--- src/rtl/ropes_scheduler.sv ---
// rtl/ropes_scheduler.sv - round-robin launcher and per-frame extend/hold/retract sequencer for four ropes
// Optional feature macro: ROPE_GRAB_FREEZE_EN (grab[i] pauses rope i while in HOLD or RETRACT).
module ropes_scheduler #(
  parameter int LEN_W       = 8,
  parameter int MAX_LEN     = 200,
  parameter int STEP        = 2,
  parameter int HOLD_FRAMES = 60,
  parameter int GAP_FRAMES  = 30,
  parameter int MAX_ACTIVE  = 2
) (
  input  logic             clk,
  input  logic             resetN,
  input  logic             startOfFrame,
  input  logic             enable,
  input  logic [3:0]       grab,
  output logic [3:0]       ropeVisible,
  output logic [LEN_W-1:0] ropeLen0,
  output logic [LEN_W-1:0] ropeLen1,
  output logic [LEN_W-1:0] ropeLen2,
  output logic [LEN_W-1:0] ropeLen3,
  output logic [1:0]       nextRope,
  output logic             busy
);

  localparam int HW = $clog2(HOLD_FRAMES + 1);
  localparam int GW = $clog2(GAP_FRAMES + 1);

  localparam logic [1:0] ST_OFF     = 2'd0;
  localparam logic [1:0] ST_EXTEND  = 2'd1;
  localparam logic [1:0] ST_HOLD    = 2'd2;
  localparam logic [1:0] ST_RETRACT = 2'd3;

  localparam logic [LEN_W:0]  STEP_X    = (LEN_W+1)'(STEP);
  localparam logic [LEN_W:0]  MAX_X     = (LEN_W+1)'(MAX_LEN);
  localparam logic [HW-1:0]   HOLD_LAST = HW'(HOLD_FRAMES - 1);
  localparam logic [GW-1:0]   GAP_FULL  = GW'(GAP_FRAMES);
  localparam logic [2:0]      ACT_MAX   = 3'(MAX_ACTIVE);

`ifdef ROPE_GRAB_FREEZE_EN
  localparam bit GRAB_FREEZE = 1'b1;
`else
  localparam bit GRAB_FREEZE = 1'b0;
`endif

  logic [1:0]       rope_st  [4];
  logic [LEN_W-1:0] rope_len [4];
  logic [HW-1:0]    hold_cnt [4];
  logic [1:0]       st_nxt   [4];
  logic [LEN_W-1:0] len_nxt  [4];
  logic [HW-1:0]    hold_nxt [4];
  logic [LEN_W:0]   ext_sum  [4];

  logic [GW-1:0] gap_cnt, gap_nxt;
  logic [1:0]    next_rope, next_nxt;
  logic [2:0]    active_cnt;
  logic [3:0]    frz;
  logic          armed, tick, launch;

  // armed masks the first edge after reset release so a coincident frame pulse is dropped
  assign tick = startOfFrame & enable & armed;
  assign frz  = GRAB_FREEZE ? grab : 4'b0000;

  always_comb begin
    ropeVisible = 4'b0000;
    active_cnt  = 3'd0;
    for (int i = 0; i < 4; i++) begin
      ropeVisible[i] = (rope_st[i] != ST_OFF);
      active_cnt     = active_cnt + {2'b00, ropeVisible[i]};
    end
  end

  assign busy     = (active_cnt == ACT_MAX);
  assign nextRope = next_rope;
  assign ropeLen0 = rope_len[0];
  assign ropeLen1 = rope_len[1];
  assign ropeLen2 = rope_len[2];
  assign ropeLen3 = rope_len[3];

  // Launch arbitration works only on pre-tick state, so a rope retiring now cannot be relaunched.
  always_comb begin
    gap_nxt  = gap_cnt;
    next_nxt = next_rope;
    launch   = 1'b0;
    if (gap_cnt != GAP_FULL) begin
      gap_nxt = gap_cnt + 1'b1;
    end else if ((rope_st[next_rope] == ST_OFF) && (active_cnt < ACT_MAX)) begin
      launch   = 1'b1;
      gap_nxt  = '0;
      next_nxt = next_rope + 2'd1;
    end else if (rope_st[next_rope] != ST_OFF) begin
      next_nxt = next_rope + 2'd1;
    end
  end

  always_comb begin
    for (int i = 0; i < 4; i++) begin
      st_nxt[i]   = rope_st[i];
      len_nxt[i]  = rope_len[i];
      hold_nxt[i] = hold_cnt[i];
      ext_sum[i]  = {1'b0, rope_len[i]} + STEP_X;
      case (rope_st[i])
        ST_OFF: begin
          if (launch && (next_rope == 2'(i))) begin
            st_nxt[i]  = ST_EXTEND;
            len_nxt[i] = '0;
          end
        end
        ST_EXTEND: begin
          if (ext_sum[i] >= MAX_X) begin
            len_nxt[i]  = MAX_X[LEN_W-1:0];
            st_nxt[i]   = ST_HOLD;
            hold_nxt[i] = '0;
          end else begin
            len_nxt[i] = ext_sum[i][LEN_W-1:0];
          end
        end
        ST_HOLD: begin
          if (!frz[i]) begin
            if (hold_cnt[i] == HOLD_LAST) st_nxt[i] = ST_RETRACT;
            else                          hold_nxt[i] = hold_cnt[i] + 1'b1;
          end
        end
        default: begin
          if (!frz[i]) begin
            if ({1'b0, rope_len[i]} <= STEP_X) begin
              len_nxt[i] = '0;
              st_nxt[i]  = ST_OFF;
            end else begin
              len_nxt[i] = rope_len[i] - STEP_X[LEN_W-1:0];
            end
          end
        end
      endcase
    end
  end

  always_ff @(posedge clk or negedge resetN) begin
    if (!resetN) begin
      armed     <= 1'b0;
      gap_cnt   <= '0;
      next_rope <= 2'd0;
      for (int i = 0; i < 4; i++) begin
        rope_st[i]  <= ST_OFF;
        rope_len[i] <= '0;
        hold_cnt[i] <= '0;
      end
    end else begin
      armed <= 1'b1;
      if (tick) begin
        gap_cnt   <= gap_nxt;
        next_rope <= next_nxt;
        for (int i = 0; i < 4; i++) begin
          rope_st[i]  <= st_nxt[i];
          rope_len[i] <= len_nxt[i];
          hold_cnt[i] <= hold_nxt[i];
        end
      end
    end
  end

endmodule

--- config.mk ---
export PLATFORM = ihp-sg13g2
export DESIGN_NAME = ropes_scheduler
export DESIGN_NICKNAME = d
export VERILOG_FILES = /design/src/rtl/ropes_scheduler.sv
export SDC_FILE = /design/constraint.sdc
export NUM_CORES = 1
export LEC_CHECK = 0
export BUFFER_PORTS_ARGS = -buffer_cell sg13g2_buf_4
export CAP_MARGIN = 20
export CORE_UTILIZATION = 25
export DETAILED_ROUTE_END_ITERATION = 16
export PLACE_DENSITY = 0.43
export SLEW_MARGIN = 20
export SYNTH_ARGS = -nofsm -noshare
export SYNTH_HDL_FRONTEND = slang
export SYNTH_SLANG_ARGS = --single-unit
--- constraint.sdc ---
create_clock -name clk -period 1.8 [get_ports clk]
set_clock_uncertainty 0.05 [all_clocks]
set_input_delay 0.36 -clock clk [delete_from_list [all_inputs] [get_ports clk]]
set_output_delay 0.36 -clock clk [all_outputs]
set_load 0.05 [all_outputs]
--- ihp-sg13g2_excerpts/config.mk ---
# From ihp-sg13g2/config.mk (excerpt)
# A value set with ?= is a default, which the design's own settings replace.
export DONT_USE_CELLS += \
sg13g2_lgcp_1 \
sg13g2_sighold \
sg13g2_slgcp_1 \
sg13g2_dfrbp_2
export CORE_MARGIN ?= 17.5
export PLACE_DENSITY ?= 0.65
export MIN_ROUTING_LAYER    ?= Metal2
export MAX_ROUTING_LAYER    ?= Metal5
--- ihp-sg13g2_excerpts/tech.lef ---
# From ihp-sg13g2/lef/sg13g2_tech.lef (excerpt)
LAYER Metal2
  TYPE ROUTING ;
  DIRECTION VERTICAL ;
  PITCH 0.48 ;
  WIDTH 0.20 ;
END Metal2
LAYER Metal3
  TYPE ROUTING ;
  DIRECTION HORIZONTAL ;
  PITCH 0.42 ;
  WIDTH 0.20 ;
END Metal3
LAYER Metal4
  TYPE ROUTING ;
  DIRECTION VERTICAL ;
  PITCH 0.48 ;
  WIDTH 0.20 ;
END Metal4
LAYER Metal5
  TYPE ROUTING ;
  DIRECTION HORIZONTAL ;
  PITCH 0.42 ;
  WIDTH 0.20 ;
END Metal5
# From ihp-sg13g2/lef/sg13g2_stdcell.lef (excerpt)
SITE CoreSite
  CLASS CORE ;
  SIZE 0.48 BY 3.78 ;
END CoreSite
--- ihp-sg13g2_excerpts/setRC.tcl ---
# From ihp-sg13g2/setRC.tcl (excerpt)
# Resistance in kohm and capacitance in pF, per um of wire. Final timing uses extracted values instead.
set_layer_rc -layer Metal2 -resistance 2.53519E-03 -capacitance 1.69121E-04
set_layer_rc -layer Metal3 -resistance 1.54329E-03 -capacitance 1.82832E-04
set_layer_rc -layer Metal4 -resistance 6.31424E-04 -capacitance 1.66454E-04
set_layer_rc -layer Metal5 -resistance 6.84051E-04 -capacitance 8.57431E-05
set_wire_rc -signal -resistance 2.07259E-03 -capacitance 1.73072E-04
set_wire_rc -clock -resistance 2.48603E-03 -capacitance 1.44812E-04
--- ihp-sg13g2_excerpts/cells.lib ---
/* Excerpt of the cell library that the flow read, with its values unchanged. Cells: for some kinds
   of gate, the type with the most instances after synthesis of the first run. Some cells of the
   worst setup path after layout of the first run are included. Some of that path's arcs have their
   delay table, with only the index points near the path's slews and loads. Of an arc's conditions,
   only those that set its delay on the path are kept. Other cells, attributes and tables are
   omitted. */
/* ihp-sg13g2/lib/sg13g2_stdcell_typ_1p20V_25C.lib */
library (sg13g2_stdcell_typ_1p20V_25C) {
  delay_model : table_lookup;
  capacitive_load_unit (1,pf);
  leakage_power_unit : "1pW";
  time_unit : "1ns";
  voltage_unit : "1V";
  input_threshold_pct_fall : 50;
  input_threshold_pct_rise : 50;
  nom_temperature : 25;
  nom_voltage : 1.2;
  output_threshold_pct_fall : 50;
  output_threshold_pct_rise : 50;
  slew_lower_threshold_pct_fall : 20;
  slew_lower_threshold_pct_rise : 20;
  slew_upper_threshold_pct_fall : 80;
  slew_upper_threshold_pct_rise : 80;
  operating_conditions (sg13g2_stdcell_typ_1p20V_25C) {
    process : 1;
    temperature : 25;
    voltage : 1.2;
  }
  lu_table_template (TIMING_DELAY_7x7ds1) {
    variable_1 : input_net_transition;
    variable_2 : total_output_net_capacitance;
  }
  cell (sg13g2_a22oi_1) {
    area : 10.8486;
    pin (Y) {
      direction : "output";
      function : "!((A1*A2)+(B1*B2))";
      max_capacitance : 0.3;
      timing () {
        related_pin : "A2";
        timing_sense : negative_unate;
        timing_type : combinational;
        when : "(A1 * B1)";
        cell_fall (TIMING_DELAY_7x7ds1) {
          index_1 ("0.0186, 0.0966, 0.174");
          index_2 ("0.001, 0.0234");
          values ( \
            "0.0483823, 0.143352", \
            "0.0785711, 0.180684", \
            "0.0991092, 0.213344" \
          );
        }
      }
    }
    pin (A1) {
      direction : "input";
      capacitance : 0.00310361;
    }
    pin (A2) {
      direction : "input";
      capacitance : 0.00309569;
    }
    pin (B1) {
      direction : "input";
      capacitance : 0.00303787;
    }
    pin (B2) {
      direction : "input";
      capacitance : 0.00301539;
    }
  }
  cell (sg13g2_buf_4) {
    area : 14.5152;
    pin (X) {
      direction : "output";
      function : "A";
      max_capacitance : 1.2;
      timing () {
        related_pin : "A";
        timing_sense : positive_unate;
        timing_type : combinational;
        cell_rise (TIMING_DELAY_7x7ds1) {
          index_1 ("0.0186, 0.0966, 0.174");
          index_2 ("0.001, 0.0936, 0.156");
          values ( \
            "0.0708627, 0.146472, 0.190494", \
            "0.112562, 0.189354, 0.233147", \
            "0.142069, 0.221334, 0.264958" \
          );
        }
      }
    }
    pin (A) {
      direction : "input";
      capacitance : 0.00370215;
    }
  }
  cell (sg13g2_dfrbpq_1) {
    area : 48.9888;
    cell_leakage_power : 510.516;
    pin (Q) {
      direction : "output";
      function : "IQ";
      max_capacitance : 0.3;
    }
    pin (CLK) {
      direction : "input";
      capacitance : 0.00276968;
    }
    pin (D) {
      direction : "input";
      capacitance : 0.00141962;
    }
    pin (RESET_B) {
      direction : "input";
      capacitance : 0.00508666;
    }
    ff (IQ,IQN) {
      clear : "RESET_B'";
      clocked_on : "CLK";
      next_state : "D";
    }
  }
  cell (sg13g2_inv_4) {
    area : 10.8864;
    pin (Y) {
      direction : "output";
      function : "!(A)";
      max_capacitance : 1.2;
      timing () {
        related_pin : "A";
        timing_sense : negative_unate;
        timing_type : combinational;
        cell_fall (TIMING_DELAY_7x7ds1) {
          index_1 ("0.0966, 0.174, 0.3294");
          index_2 ("0.001, 0.0936");
          values ( \
            "0.0319803, 0.117677", \
            "0.0399339, 0.151627", \
            "0.0498548, 0.202455" \
          );
        }
      }
    }
    pin (A) {
      direction : "input";
      capacitance : 0.0112211;
    }
  }
  cell (sg13g2_nand2_1) {
    area : 7.2576;
    cell_leakage_power : 81.2456;
    pin (Y) {
      direction : "output";
      function : "!(A*B)";
      max_capacitance : 0.3;
    }
    pin (A) {
      direction : "input";
      capacitance : 0.00288593;
    }
    pin (B) {
      direction : "input";
      capacitance : 0.00297812;
    }
  }
  cell (sg13g2_nor2_1) {
    area : 7.2576;
    cell_leakage_power : 82.9235;
    pin (Y) {
      direction : "output";
      function : "!(A+B)";
      max_capacitance : 0.3;
    }
    pin (A) {
      direction : "input";
      capacitance : 0.00304068;
    }
    pin (B) {
      direction : "input";
      capacitance : 0.00291906;
    }
  }
  cell (sg13g2_nor3_2) {
    area : 16.3296;
    pin (Y) {
      direction : "output";
      function : "!(A+B+C)";
      max_capacitance : 0.6;
      timing () {
        related_pin : "A";
        timing_sense : negative_unate;
        timing_type : combinational;
        cell_rise (TIMING_DELAY_7x7ds1) {
          index_1 ("0.0186, 0.0966");
          index_2 ("0.001, 0.0468, 0.078");
          values ( \
            "0.0698204, 0.274513, 0.411829", \
            "0.0948904, 0.301871, 0.439684" \
          );
        }
      }
    }
    pin (A) {
      direction : "input";
      capacitance : 0.00575969;
    }
    pin (B) {
      direction : "input";
      capacitance : 0.0057518;
    }
    pin (C) {
      direction : "input";
      capacitance : 0.00557185;
    }
  }
  cell (sg13g2_o21ai_1) {
    area : 9.072;
    cell_leakage_power : 126.64;
    pin (Y) {
      direction : "output";
      function : "!((A1+A2)*B1)";
      max_capacitance : 0.3;
      timing () {
        related_pin : "B1";
        timing_sense : negative_unate;
        timing_type : combinational;
        when : "(!A1 * A2)";
        cell_rise (TIMING_DELAY_7x7ds1) {
          index_1 ("0.0186, 0.0966");
          index_2 ("0.001, 0.0234");
          values ( \
            "0.0262113, 0.103863", \
            "0.049992, 0.147256" \
          );
        }
      }
    }
    pin (A1) {
      direction : "input";
      capacitance : 0.00337155;
    }
    pin (A2) {
      direction : "input";
      capacitance : 0.0033406;
    }
    pin (B1) {
      direction : "input";
      capacitance : 0.00320963;
    }
  }
}
Word level (Yosys, flattened, before mapping)

Cells that the tools add are included.

Register bits after elaboration: 72
Bits in latches: 0
Memory bits (writable): 0
Memory bits (read-only): 0
Bits of input ports: 8
Output and inout port bits: 39
Logic and storage cells: 180
Memories: 0

Add/subtract/negate cells: 17
$mul: 0
Divide/modulo/power cells: 0
$lt $le $gt $ge: 10
Equality and inequality tests: 33
Shifts and indexed selects: 0
Mux-type cells: 57
Bitwise gates (word level): 8
Reductions and logical operators: 40

Operator list:

| cell                                                                                 | count |
|---|---|
| 8-bit 2-to-1 mux                                                                     | 12 |
| 8-bit case mux with 3 select lines                                                   | 4 |
| 6-bit 2-to-1 mux                                                                     | 8 |
| 6-bit case mux with 2 select lines                                                   | 4 |
| 2-bit 2-to-1 mux                                                                     | 20 |
| 8-bit by 2-bit adder with 9-bit output (second input constant)                       | 4 |
| 9-bit by 8-bit greater-or-equal comparator with 1-bit output (second input constant) | 4 |
| 8-bit by 2-bit <= comparator with 1-bit output (second input constant)               | 4 |
| 2-bit != test (second input constant)                                                | 16 |
| 8-bit by 2-bit subtractor with 8-bit output (second input constant)                  | 4 |
| 6-bit by 1-bit adder with 6-bit output (second input constant)                       | 4 |
| 6-bit equality test (second input constant)                                          | 4 |
| 2-bit case mux with 3 select lines                                                   | 4 |
| 2-bit nonzero test                                                                   | 11 |
| 5-bit AND reduction                                                                  | 4 |
| 4-bit AND reduction                                                                  | 4 |
| 4-bit nonzero test                                                                   | 4 |
| 3-bit AND reduction                                                                  | 5 |
| 2-bit equality test (second input constant)                                          | 6 |
| 2-bit logical NOT                                                                    | 6 |
| 2-bit by 1-bit equality test with 1-bit output (second input constant)               | 5 |
| 5-bit 2-to-1 mux                                                                     | 2 |
| 5-bit by 1-bit adder with 5-bit output (second input constant)                       | 1 |
| 1-bit logical AND                                                                    | 5 |
| other kinds (14)                                                                     | 20 |

Longest topological paths before layout

Gate-level depths: netlist of the first run.

Depth in word-level cells: 11
Depth in mapped cells: 11
Mapped depth without buffers: 7

Worst setup path before layout of the first run

OpenSTA, ideal clock, no wires.

Path kind: register to register
Start: register next_rope[1], in the netlist nextRope[1]
End: register rope_len (netlist bit ropeLen2[2])
Library setup time: 0.118 ns
Arrival time: 1.374 ns
Required time: 1.632 ns
Setup slack: 0.258 ns
Cell stages (with the launch flop): 11
Path buffers: 4
Clock period less this slack: 1.542 ns
Path through: dfrbpq_1 buf_8 and2_1 buf_1 nand2b_1 a221oi_1 buf_4 nand3_1 buf_4 a221oi_1 mux2_1

Word-level cells in the longest chain between the ends: 11
Elaborated cells between the ends (all ways): 12
Those cells by class: eq/ne (2); mux (5); bitwise (1); reduce/logical (4)

Ends and longest elaborated chain:

| what                                                 | RTL line | text |
|---|---|---|
| start, declared                                      | 54       | `logic [1:0] next_rope, next_nxt;` |
| start signal, assigned                               | 151      | `next_rope <= next_nxt;` |
| 2-bit NOT with 3-bit output (implied by the code)    | 86       | `end else if ((rope_st[next_rope] == ST_OFF) && (active_cnt < ACT_MAX)) begin` |
| 2-bit binary-select mux with 2-bit select            | 86       |  |
| 2-bit 2-to-1 mux (implied by the code) (2 in series) | 86       |  |
| 2-bit logical NOT                                    | 86       |  |
| 1-bit logical AND                                    | 86       |  |
| 1-bit 2-to-1 mux                                     | 86       |  |
| 1-bit 2-to-1 mux                                     | 84       | `if (gap_cnt != GAP_FULL) begin` |
| 1-bit logical AND *                                  | 103      | `if (launch && (next_rope == 2'(i))) begin` |
| 2-bit != test (no line) *                            | -        |  |
| 3-bit AND reduction (no line) *                      | -        |  |
| end signal, assigned by index                        | 154      | `rope_len[i] <= len_nxt[i];` |
| end, declared                                        | 46       | `logic [LEN_W-1:0] rope_len [4];` |

Every way passes the cells marked *; elsewhere a longest branch is shown, timed or not. The select of a mux whose other input is x is not followed.
A chain may end at the register's enable or synchronous reset.

Final worst setup path of the first run

Start: register rope_st[2] (netlist bit)
End: output busy

Word-level cells in the longest chain between the ends: 4

Ends and longest elaborated chain:

| what                                           | RTL line | text |
|---|---|---|
| start, declared                                | 45       | `logic [1:0] rope_st [4];` |
| start signal, assigned by index                | 153      | `rope_st[i] <= st_nxt[i];` |
| 2-bit nonzero test                             | 67       | `ropeVisible[i] = (rope_st[i] != ST_OFF);` |
| 2-bit by 1-bit adder with 3-bit output         | 68       | `active_cnt = active_cnt + {2'b00, ropeVisible[i]};` |
| 3-bit by 1-bit adder with 3-bit output         | 68       |  |
| 3-bit by 2-bit equality test with 1-bit output | 72       | `assign busy = (active_cnt == ACT_MAX);` |
| end, declared                                  | 22       | `output logic busy` |

No other way between the ends.

The excerpt's cells in the synthesized netlist of the first run

Instances and area:

| cell             | count | area (um^2) |
|---|---|---|
| o21ai_1          | 113   | 1025.1 |
| dfrbpq_1         | 68    | 3331.2 |
| nand2_1          | 48    | 348.4 |
| nor2_1           | 41    | 297.6 |
| a22oi_1          | 19    | 206.1 |
| buf_4            | 7     | 101.6 |
| nor3_2           | 2     | 32.7 |
| inv_4            | 2     | 21.8 |
| other types (32) | 363   | 3833.8 |
| total            | 663   | 9198.3 |

Worst setup path after layout of the first run, arc by arc

With extracted wires. A load is pins plus wire; the timer also models wire resistance, so a delay can differ from the table's value at that load.

Path kind: register to output
Clock arrival at the launching flip-flop: 0.3031 ns

Arcs:

| cell     | pins     | edge in and out | input wire delay (ns) | input transition (ns) | fanout | load capacitance (pF) | arc delay (ns) |
|---|---|---|---|---|---|---|---|
| dfrbpq_1 | CLK to Q | rise to fall    | 0.0000                | 0.0276                | 3      | 0.0153                | 0.1934 |
| nor2_2   | A to Y   | fall to rise    | 0.0001                | 0.0548                | 4      | 0.0242                | 0.1225 |
| inv_4    | A to Y   | rise to fall    | 0.0004                | 0.1146                | 2      | 0.0070                | 0.0398 |
| buf_2    | A to X   | fall to fall    | 0.0000                | 0.0267                | 8      | 0.0476                | 0.1271 |
| nor3_2   | A to Y   | fall to rise    | 0.0001                | 0.0818                | 1      | 0.0042                | 0.1044 |
| a22oi_1  | A2 to Y  | rise to fall    | 0.0000                | 0.0765                | 1      | 0.0036                | 0.0826 |
| o21ai_1  | B1 to Y  | fall to rise    | 0.0000                | 0.0807                | 1      | 0.0107                | 0.0853 |
| buf_4    | A to X   | rise to rise    | 0.0002                | 0.1384                | 1      | 0.0531                | 0.1719 |

Arrival time: 1.2318 ns
Required time: 1.3900 ns
Setup slack: 0.1582 ns

==> results.cfg, run 1 <==
[outcome]
status = complete, but fails checks
violations = fanout limit

[detailed_routing]
drc = 0
routedWlPerCell_um = 26.9
wl_metal2_um = 10200
metal3_length_um = 9350
vias_per_cell = 6.54
drt-total-wl_um = 19900
route.metal4.wl_um = 375
drt_iter0_drc = 285
drt_first_pass_iters = 4
ant_nets = 0
vias = 4850

[logic_synthesis]
synth_area_leaders = dfrbpq_1 36%, o21ai_1 11%, nand2_1 3.8%
yosysTopAreaCellShare_pct = 36.2
synth_top_cell_by_area = dfrbpq_1
netlist_area_um2 = 9200
synth_cells = 663
ys_seq_area_share_pct = 36.2
yosysWarnings = 1
synth_cell_types = 40
avgSynthCellArea_um2 = 13.9
synth_seq_cells = 68

[floorplan]
num_tap_cells = 0
die_h_um = 227
ioPinCount = 47
placementRows = 50
start_util_pct = 25.4
die_w_um = 227
dieArea_um2 = 51400
core_region_area_um2 = 36200

[sta]
setup_violations = 0
drv_slew = 0
post-route-min-period_ns = 1.64
fmax_mhz = 609
drv_fanout = 1
slew_headroom_pct = 85.5
post-route-period-util_pct = 91.2
max_slew.worst_pin.slew_ns = 0.363
hold_viol = 0

[global_route]
grtUsageTotal_pct = 5.22
grt_pass1_wl_um = 31700
first_global_vias = 4919
overflow = 0
grt_start_max_net_pins = 17
antenna_found_initial = 0

[clock_network]
clkSlewWorstSetupHoldPaths_ns = 0.03
cts_made_buffers = 17
hold_buffers = 0
clockBufferDepth = 2
cts_tree = done
insertion_delay_ns = 0.30
cts_root_buf = buf_8
htreeDepth = 4
clkSinkCount = 68

[critical_path]
endpoint = busy
r2r_slack_ns = 0.19
cp-startpoint = rope_st[2]
cp_max_fo = 8
rr_worst_depth = 8
rr_endpoint = gap_cnt[3]
start_kind = flip-flop
crit_arrival_ns = 1.23
r2r_start = nextRope[1]
required_ns = 1.39
critical_path.endpoint_type = output port
crit_type = reg -> out

[finish]
drive_gt1_share_pct = 11.2
num-nets-final = 740
antenna_cells = 0
fin_util_pct = 28.7
final_cells = 742
area_growth_pct = 13.0

[min_path]
hp-class = in -> async

[placed_design]
globalplace.congestion = 0.482
dpl.cell_count = 710
dp_hpwl_um = 15100
port_buffers = 38

[power]
cellPowerDensity_nw_per_um2 = 551
p_leak_nw = 1650
irDropWorstVdd_uv = 10600

[run]
cap_violations = 0
==> final cells by class <==
class / instances / area [um^2]
Fill cell: 2501 / 25800
Multi-Input combinational cell: 501 / 4950
Tie cell: 5 / 36.3
Inverter: 29 / 174
Timing Repair Buffer: 110 / 1090
Clock buffer: 17 / 749
Clock inverter: 12 / 65.3
Sequential cell: 68 / 3330
==> report_power, final <==
part           internal [mW]  total, mW  switching [mW]
Clock                   1.35       1.93           0.576
Combinational          0.496       1.32           0.826
Sequential              2.29       2.48           0.183
Total                   4.14       5.73            1.58
==> sequential cells by signal, indices dropped and copies added (netlist names) <==
register	cells
ropeLen0	7
ropeLen3	7
ropeLen2	7
ropeLen1	7
hold_cnt	24
nextRope	2
armed	1
rope_st	8
gap_cnt	5
==> stage by stage <==
step | setup TNS (ns) | hold WS (ns) | area [um^2] | power (mW) | setup slack, ns
global placement | 0 | 0.240 | 9550 | 3.80 | 0.173
floorplan | 0 | 0.220 | 9220 | 3.44 | 0.258
detailed placement | 0 | 0.240 | 9550 | 3.80 | 0.174
CTS | 0 | 0.210 | 10400 | 5.77 | 0.0257
global route | -0.00687 | 0.177 | 10400 | 6.00 | -0.00687
finish | 0 | 0.214 | 10400 | 5.73 | 0.158
==> critical path, cell delays in order (launching register included) <==
cell and delay [ns]:
dfrbpq_1 0.19, nor2_2 0.12, inv_4 0.04, buf_2 0.13, nor3_2 0.10, a22oi_1 0.08
o21ai_1 0.09, buf_4 0.17
==> cell families (layout without fill, tap and decap cells) <==
family,after synthesis,in the layout,share of synthesized area [%]
AND/OR/NAND/NOR,272,272,27.2
multiplexers,13,13,2.56
flip-flops,68,68,36.2
XOR/XNOR,8,8,1.26
AO/OA/AOI/OAI,208,208,22.7
buffers and inverters,92,168,9.90
other,2,5,0.158
==> cells in the mapped netlist, drive strengths merged <==
cell,count
nor3,31
a21oi,44
inv,29
a21o,20
tielo,1
nor2b,12
nand2b,22
and4,2
a22oi,19
o21ai,113
tiehi,1
nand3b,7
or2,9
a221oi,12
mux2,13
or4,3
nand3,28
nand4,19
dfrbpq,68
and2,23
or3,5
xnor2,4
nand2,48
nor4,9
and3,8
xor2,4
buf,63
nor2,46
==> cells in the final DEF, fill, tap and decap left out, types with 20 or more instances in the layout <==
cell type | Yosys | final
inv_1 | 24 | 36
nand2_1 | 48 | 48
nor3_1 | 29 | 28
nand2b_1 | 21 | 21
a21o_1 | 20 | 20
buf_4 | 7 | 38
and2_1 | 23 | 23
buf_1 | 34 | 66
o21ai_1 | 113 | 113
nand3_1 | 28 | 28
a21oi_1 | 38 | 38
nor2_1 | 41 | 41
dfrbpq_1 | 68 | 68
==> worst min-delay path by stage <==
stage          slack, ns        start     endpoint
3_3_place_gp        0.24  hold_cnt[5]  hold_cnt[5]
3_5_place_dp        0.24   gap_cnt[4]   gap_cnt[4]
4_1_cts             0.21       resetN  ropeLen3[6]
5_1_grt             0.18       resetN  ropeLen3[6]
2_1_floorplan       0.22   gap_cnt[4]   gap_cnt[4]
6_report            0.21       resetN  ropeLen3[6]
==> timing repair <==
item	CTS	global route
hold endpoints to repair	0	0
setup endpoints to repair	0	1
setup buffers	0	3
resized for setup	0	2
==> routing by layer <==
metal / up-vias / global-route usage (%) / share of wire [%]
Metal1: 2542 / - / -
Metal2: 2205 / 12.2 / 51
Metal3: 103 / 8.95 / 47
Metal4: 0 / 0.00850 / 1.9
Metal5: - / 0 / 0
(Power assumes the default switching activity.)
==> run 2: changes to the inputs <==
Clock period 1.8 ns to 2.1 ns, I/O delays scaled along.
==> run 2 against run 1 <==
  * The run still ends with fanout limit unresolved
  * Setup slack better by 0.085 ns
  * Critical path depth stayed put
  * Sequential share of layout area is 0.45 points higher
  * First-iteration DRC count is 0.70% lower
  * Core utilization is 0.40 points lower
  * Die area stayed put
  * Sequential power is 15% lower
  * Count of clock-buffer cells in the layout stayed put
  * Critical endpoint unchanged
  * Largest cell class unchanged
  * Highest routed layer unchanged
==> results.cfg, run 2 (synthesized netlist as in run 1, its figures left out) <==
[outcome]
status = complete, but fails checks
violations = fanout limit

[detailed_routing]
drt_iter0_drc = 283
route.metal4.wl_um = 364
drt_first_pass_iters = 4
vias = 4771
routedWlPerCell_um = 27.0
wl_metal2_um = 9910
metal3_length_um = 9270
ant_nets = 0
drt-total-wl_um = 19500
vias_per_cell = 6.59
drc = 0

[clock_network]
htreeDepth = 4
hold_buffers = 0
cts_root_buf = buf_8
cts_setup_buffers = 0
post_cts_resize_count = 0
cts_tree = done
insertion_delay_ns = 0.30
clockBufferDepth = 2
clkSlewWorstSetupHoldPaths_ns = 0.03
cts_made_buffers = 17
clkSinkCount = 68

[min_path]
hold-path-cell-count = 1
whs_endpoint = hold_cnt[5]
hp-start = hold_cnt[5]
hp-class = reg -> reg

[floorplan]
die_w_um = 227
ioPinCount = 47
num_tap_cells = 0
start_util_pct = 25.4
placementRows = 50
core_region_area_um2 = 36200
die_h_um = 227
dieArea_um2 = 51400

[sta]
max_slew.worst_pin.slew_ns = 0.418
setup_violations = 0
drv_slew = 0
post-route-period-util_pct = 88.4
drv_fanout = 1
tns_ns = 0
rsz0062_at_grt = no
hold_viol = 0
slew_headroom_pct = 83.3
fmax_mhz = 539
post-route-min-period_ns = 1.86

[run]
cap_violations = 0

[finish]
num-nets-final = 722
largestRegisters = hold_cnt x24, rope_st x8
area_growth_pct = 11.4
largest_reg_flops = 24
largest-register = hold_cnt
layout_common_cells = 113 x o21ai_1, 68 x dfrbpq_1, 52 x buf_1
antenna_cells = 0
drive_gt1_share_pct = 10.8
layout_commonest_cell = o21ai_1

[global_route]
overflow = 0
grt_start_max_net_pins = 17
antenna_found_initial = 0
grt_pass1_wl_um = 31400
grtUsageTotal_pct = 5.16
first_global_vias = 4960

[critical_path]
critical_path.endpoint_type = output port
r2r_slack_ns = 0.31
rr_worst_depth = 6
r2r_start = rope_st[1]
crit_type = reg -> out
start_kind = flip-flop
cp_max_fo = 8
rr_endpoint = ropeLen2[1]
required_ns = 1.63
crit_arrival_ns = 1.39

[placed_design]
dp_hpwl_um = 14900
globalplace.congestion = 0.480
port_buffers = 38

[power]
cellPowerDensity_nw_per_um2 = 476
p_total_mw = 4.87
p_leak_nw = 1650
irDropWorstVdd_uv = 10100
[run 2: critical path: stages, from the launching register on]
cell and delay [ns]:
dfrbpq_1 0.22, nor2_2 0.15, inv_4 0.04, buf_1 0.16, nor3_1 0.14, a22oi_1 0.10
o21ai_1 0.10, buf_4 0.18
[run 2: per-layer routing]
| layer | vias up | global-route usage, % | share of wire, % |
|---|---|---|---|
| Metal2 | 2191 | 11.8 | 51 |
| Metal1 | 2515 | - | - |
| Metal5 | - | 0 | 0 |
| Metal4 | 0 | 0 | 1.9 |
| Metal3 | 65 | 9.04 | 47 |
[run 2: through the flow]
step           cell area (um^2)  setup WS, ns  hold WS [ns]  instances  util [%]
3_5_place_dp               9430         0.251         0.238        695      26.1
6_report                  10200         0.244         0.242        724      28.3
2_1_floorplan              9220         0.558         0.220        666         -
5_1_grt                   10200        0.0773         0.258        724      28.3
3_3_place_gp               9430         0.279         0.236        695      26.1
4_1_cts                   10200         0.187         0.246        724      28.3
[run 2: how the worst max path moves through the flow]
stage                     cells after the start   startpoint           to
after floorplan                              10  nextRope[1]  ropeLen2[2]
after global routing                          7   rope_st[2]         busy
after CTS                                     7   rope_st[2]         busy
after global placement                        6   rope_st[1]  ropeLen2[1]
after detailed placement                      6   rope_st[1]  ropeLen2[1]
final                                         7   rope_st[2]         busy
[run 2: final cells by class]
class	count	area (um^2)
timing repair buffer	92	947
tie	5	36.3
inverter	29	174
sequential	68	3330
clock buffer	17	749
fill	2529	26000
clock inverter	12	65.3
multi-input combinational	501	4940
[run 2: power by group]
| group | switching (mW) | internal, mW |
|---|---|---|
| clock | 0.497 | 1.16 |
| sequential | 0.152 | 1.97 |
| combinational | 0.696 | 0.405 |
==> run 3: changes to the inputs <==
Settings changed: CORE_UTILIZATION 25 to 31, PLACE_DENSITY 0.43 to 0.5.
==> run 3 against run 2 <==
  * The flow still finishes with violations (fanout limit)
  * Global-route usage increased by 0.92 points
  * Via count up 3.3%
  * Critical path type unchanged
  * Combinational power about the same
==> results.cfg, run 3 (synthesized netlist as in run 1, its figures left out) <==
[power]
cellPowerDensity_nw_per_um2 = 474
irDropWorstVdd_uv = 6930
p_total_mw = 4.88
p_leak_nw = 1230

[floorplan]
dieArea_um2 = 43000
num_tap_cells = 0
die_w_um = 207
core_region_area_um2 = 29200
die_h_um = 207
start_util_pct = 31.5
ioPinCount = 47
placementRows = 45

[sta]
setup_violations = 0
slew_headroom_pct = 84.6
drv_slew = 0
post-route-min-period_ns = 1.88
drv_fanout = 1
tns_ns = 0
rsz0062_at_grt = no
hold_viol = 0
fmax_mhz = 533
max_slew.worst_pin.slew_ns = 0.386
post-route-period-util_pct = 89.4

[critical_path]
cp_slowest_stage_delay_ns = 0.26
crit_arrival_ns = 1.41
path_cells = nor2_2 -> inv_4 -> buf_1 -> nor3_1 -> a22oi_1 -> o21ai_1 -> buf_4
critical_path.endpoint_type = output port
start_kind = flip-flop
cp_max_fo = 8
required_ns = 1.63
crit_type = reg -> out
r2r_slack_ns = 0.26
cp_num_buf_inv = 3
cp_slowest_cell = dfrbpq_1
cpLargestDelayFamily = buffers and inverters

[detailed_routing]
routedWlPerCell_um = 26.3
vias_per_cell = 6.77
drt-total-wl_um = 19100
ant_nets = 0
drt_first_pass_iters = 4
vias = 4928
drc = 0
drt_iter0_drc = 355

[clock_network]
cts_setup_buffers = 0
post_cts_resize_count = 0
cts_tree = done
clockBufferDepth = 2
htreeDepth = 4
cts_made_buffers = 17
insertion_delay_ns = 0.30
hold_buffers = 0
clkSinkCount = 68
cts_root_buf = buf_8
clkSlewWorstSetupHoldPaths_ns = 0.03

[finish]
area_growth_pct = 11.7
layout_common_cells = 113 x o21ai_1, 68 x dfrbpq_1, 54 x buf_1
final_area_um2 = 10300
largestRegisters = hold_cnt x24, rope_st x8
largest-register = hold_cnt
largest_reg_flops = 24
drive_gt1_share_pct = 11.0
layout_commonest_cell = o21ai_1
antenna_cells = 0
num-nets-final = 726

[global_route]
overflow = 0
antenna_found_initial = 0
grtUsageTotal_pct = 6.08
grt_start_max_net_pins = 17
first_global_vias = 4849
grt_pass1_wl_um = 30600

[outcome]
status = complete, but fails checks
violations = fanout limit

[placed_design]
globalplace.congestion = 0.480
port_buffers = 38
dp_hpwl_um = 14600
placed_area_um2 = 9460

[run]
cap_violations = 0

[min_path]
hp-class = reg -> reg
==> run 3: cell count changes in the layout (fill, tap and decap cells not counted), sizes merged <==
cell | before | now
buf | 109 | 113
==> run 3: routing by layer <==
layer	GRT usage, %	share of wire, %	routed length, um
Metal5	0	0	0
Metal4	0.0207	2.4	464
Metal3	9.97	46	8780
Metal2	14.8	52	9910
==> run 3: metrics by stage <==
step	cells	hold WS (ns)	utilization [%]	setup WS, ns
after floorplan	666	0.220	-	0.558
final	728	0.253	35.2	0.223
after global routing	728	0.261	35.2	0.0786
after detailed placement	699	0.244	32.4	0.271
after global placement	699	0.237	32.4	0.287
after CTS	728	0.252	35.2	0.187
==> run 3: path summary, 6_finish.rpt <==
check / cells past startpoint / from / end
hold / removal: 1 / hold_cnt[17] / hold_cnt[17]
setup / recovery: 7 / rope_st[3] / busy
min in group asynchronous: 2 / resetN / hold_cnt[13]
hold reg to reg: 1 / hold_cnt[17] / hold_cnt[17]
setup reg to reg: 6 / rope_st[1] / ropeLen2[1]
max in group asynchronous: 3 / resetN / ropeLen2[6]
==> run 3: cell type report <==
class                      count  area, um^2
sequential                    68        3330
tie                            5        36.3
multi-input combinational    501        4940
clock buffer                  17         749
clock inverter                12        65.3
fill                        1935       19000
inverter                      29         174
timing repair buffer          96         980
==> run 3: power breakdown <==
part	internal [mW]	switching, mW
registers	1.97	0.158
logic	0.403	0.695
clock network	1.16	0.495
total	3.53	1.35
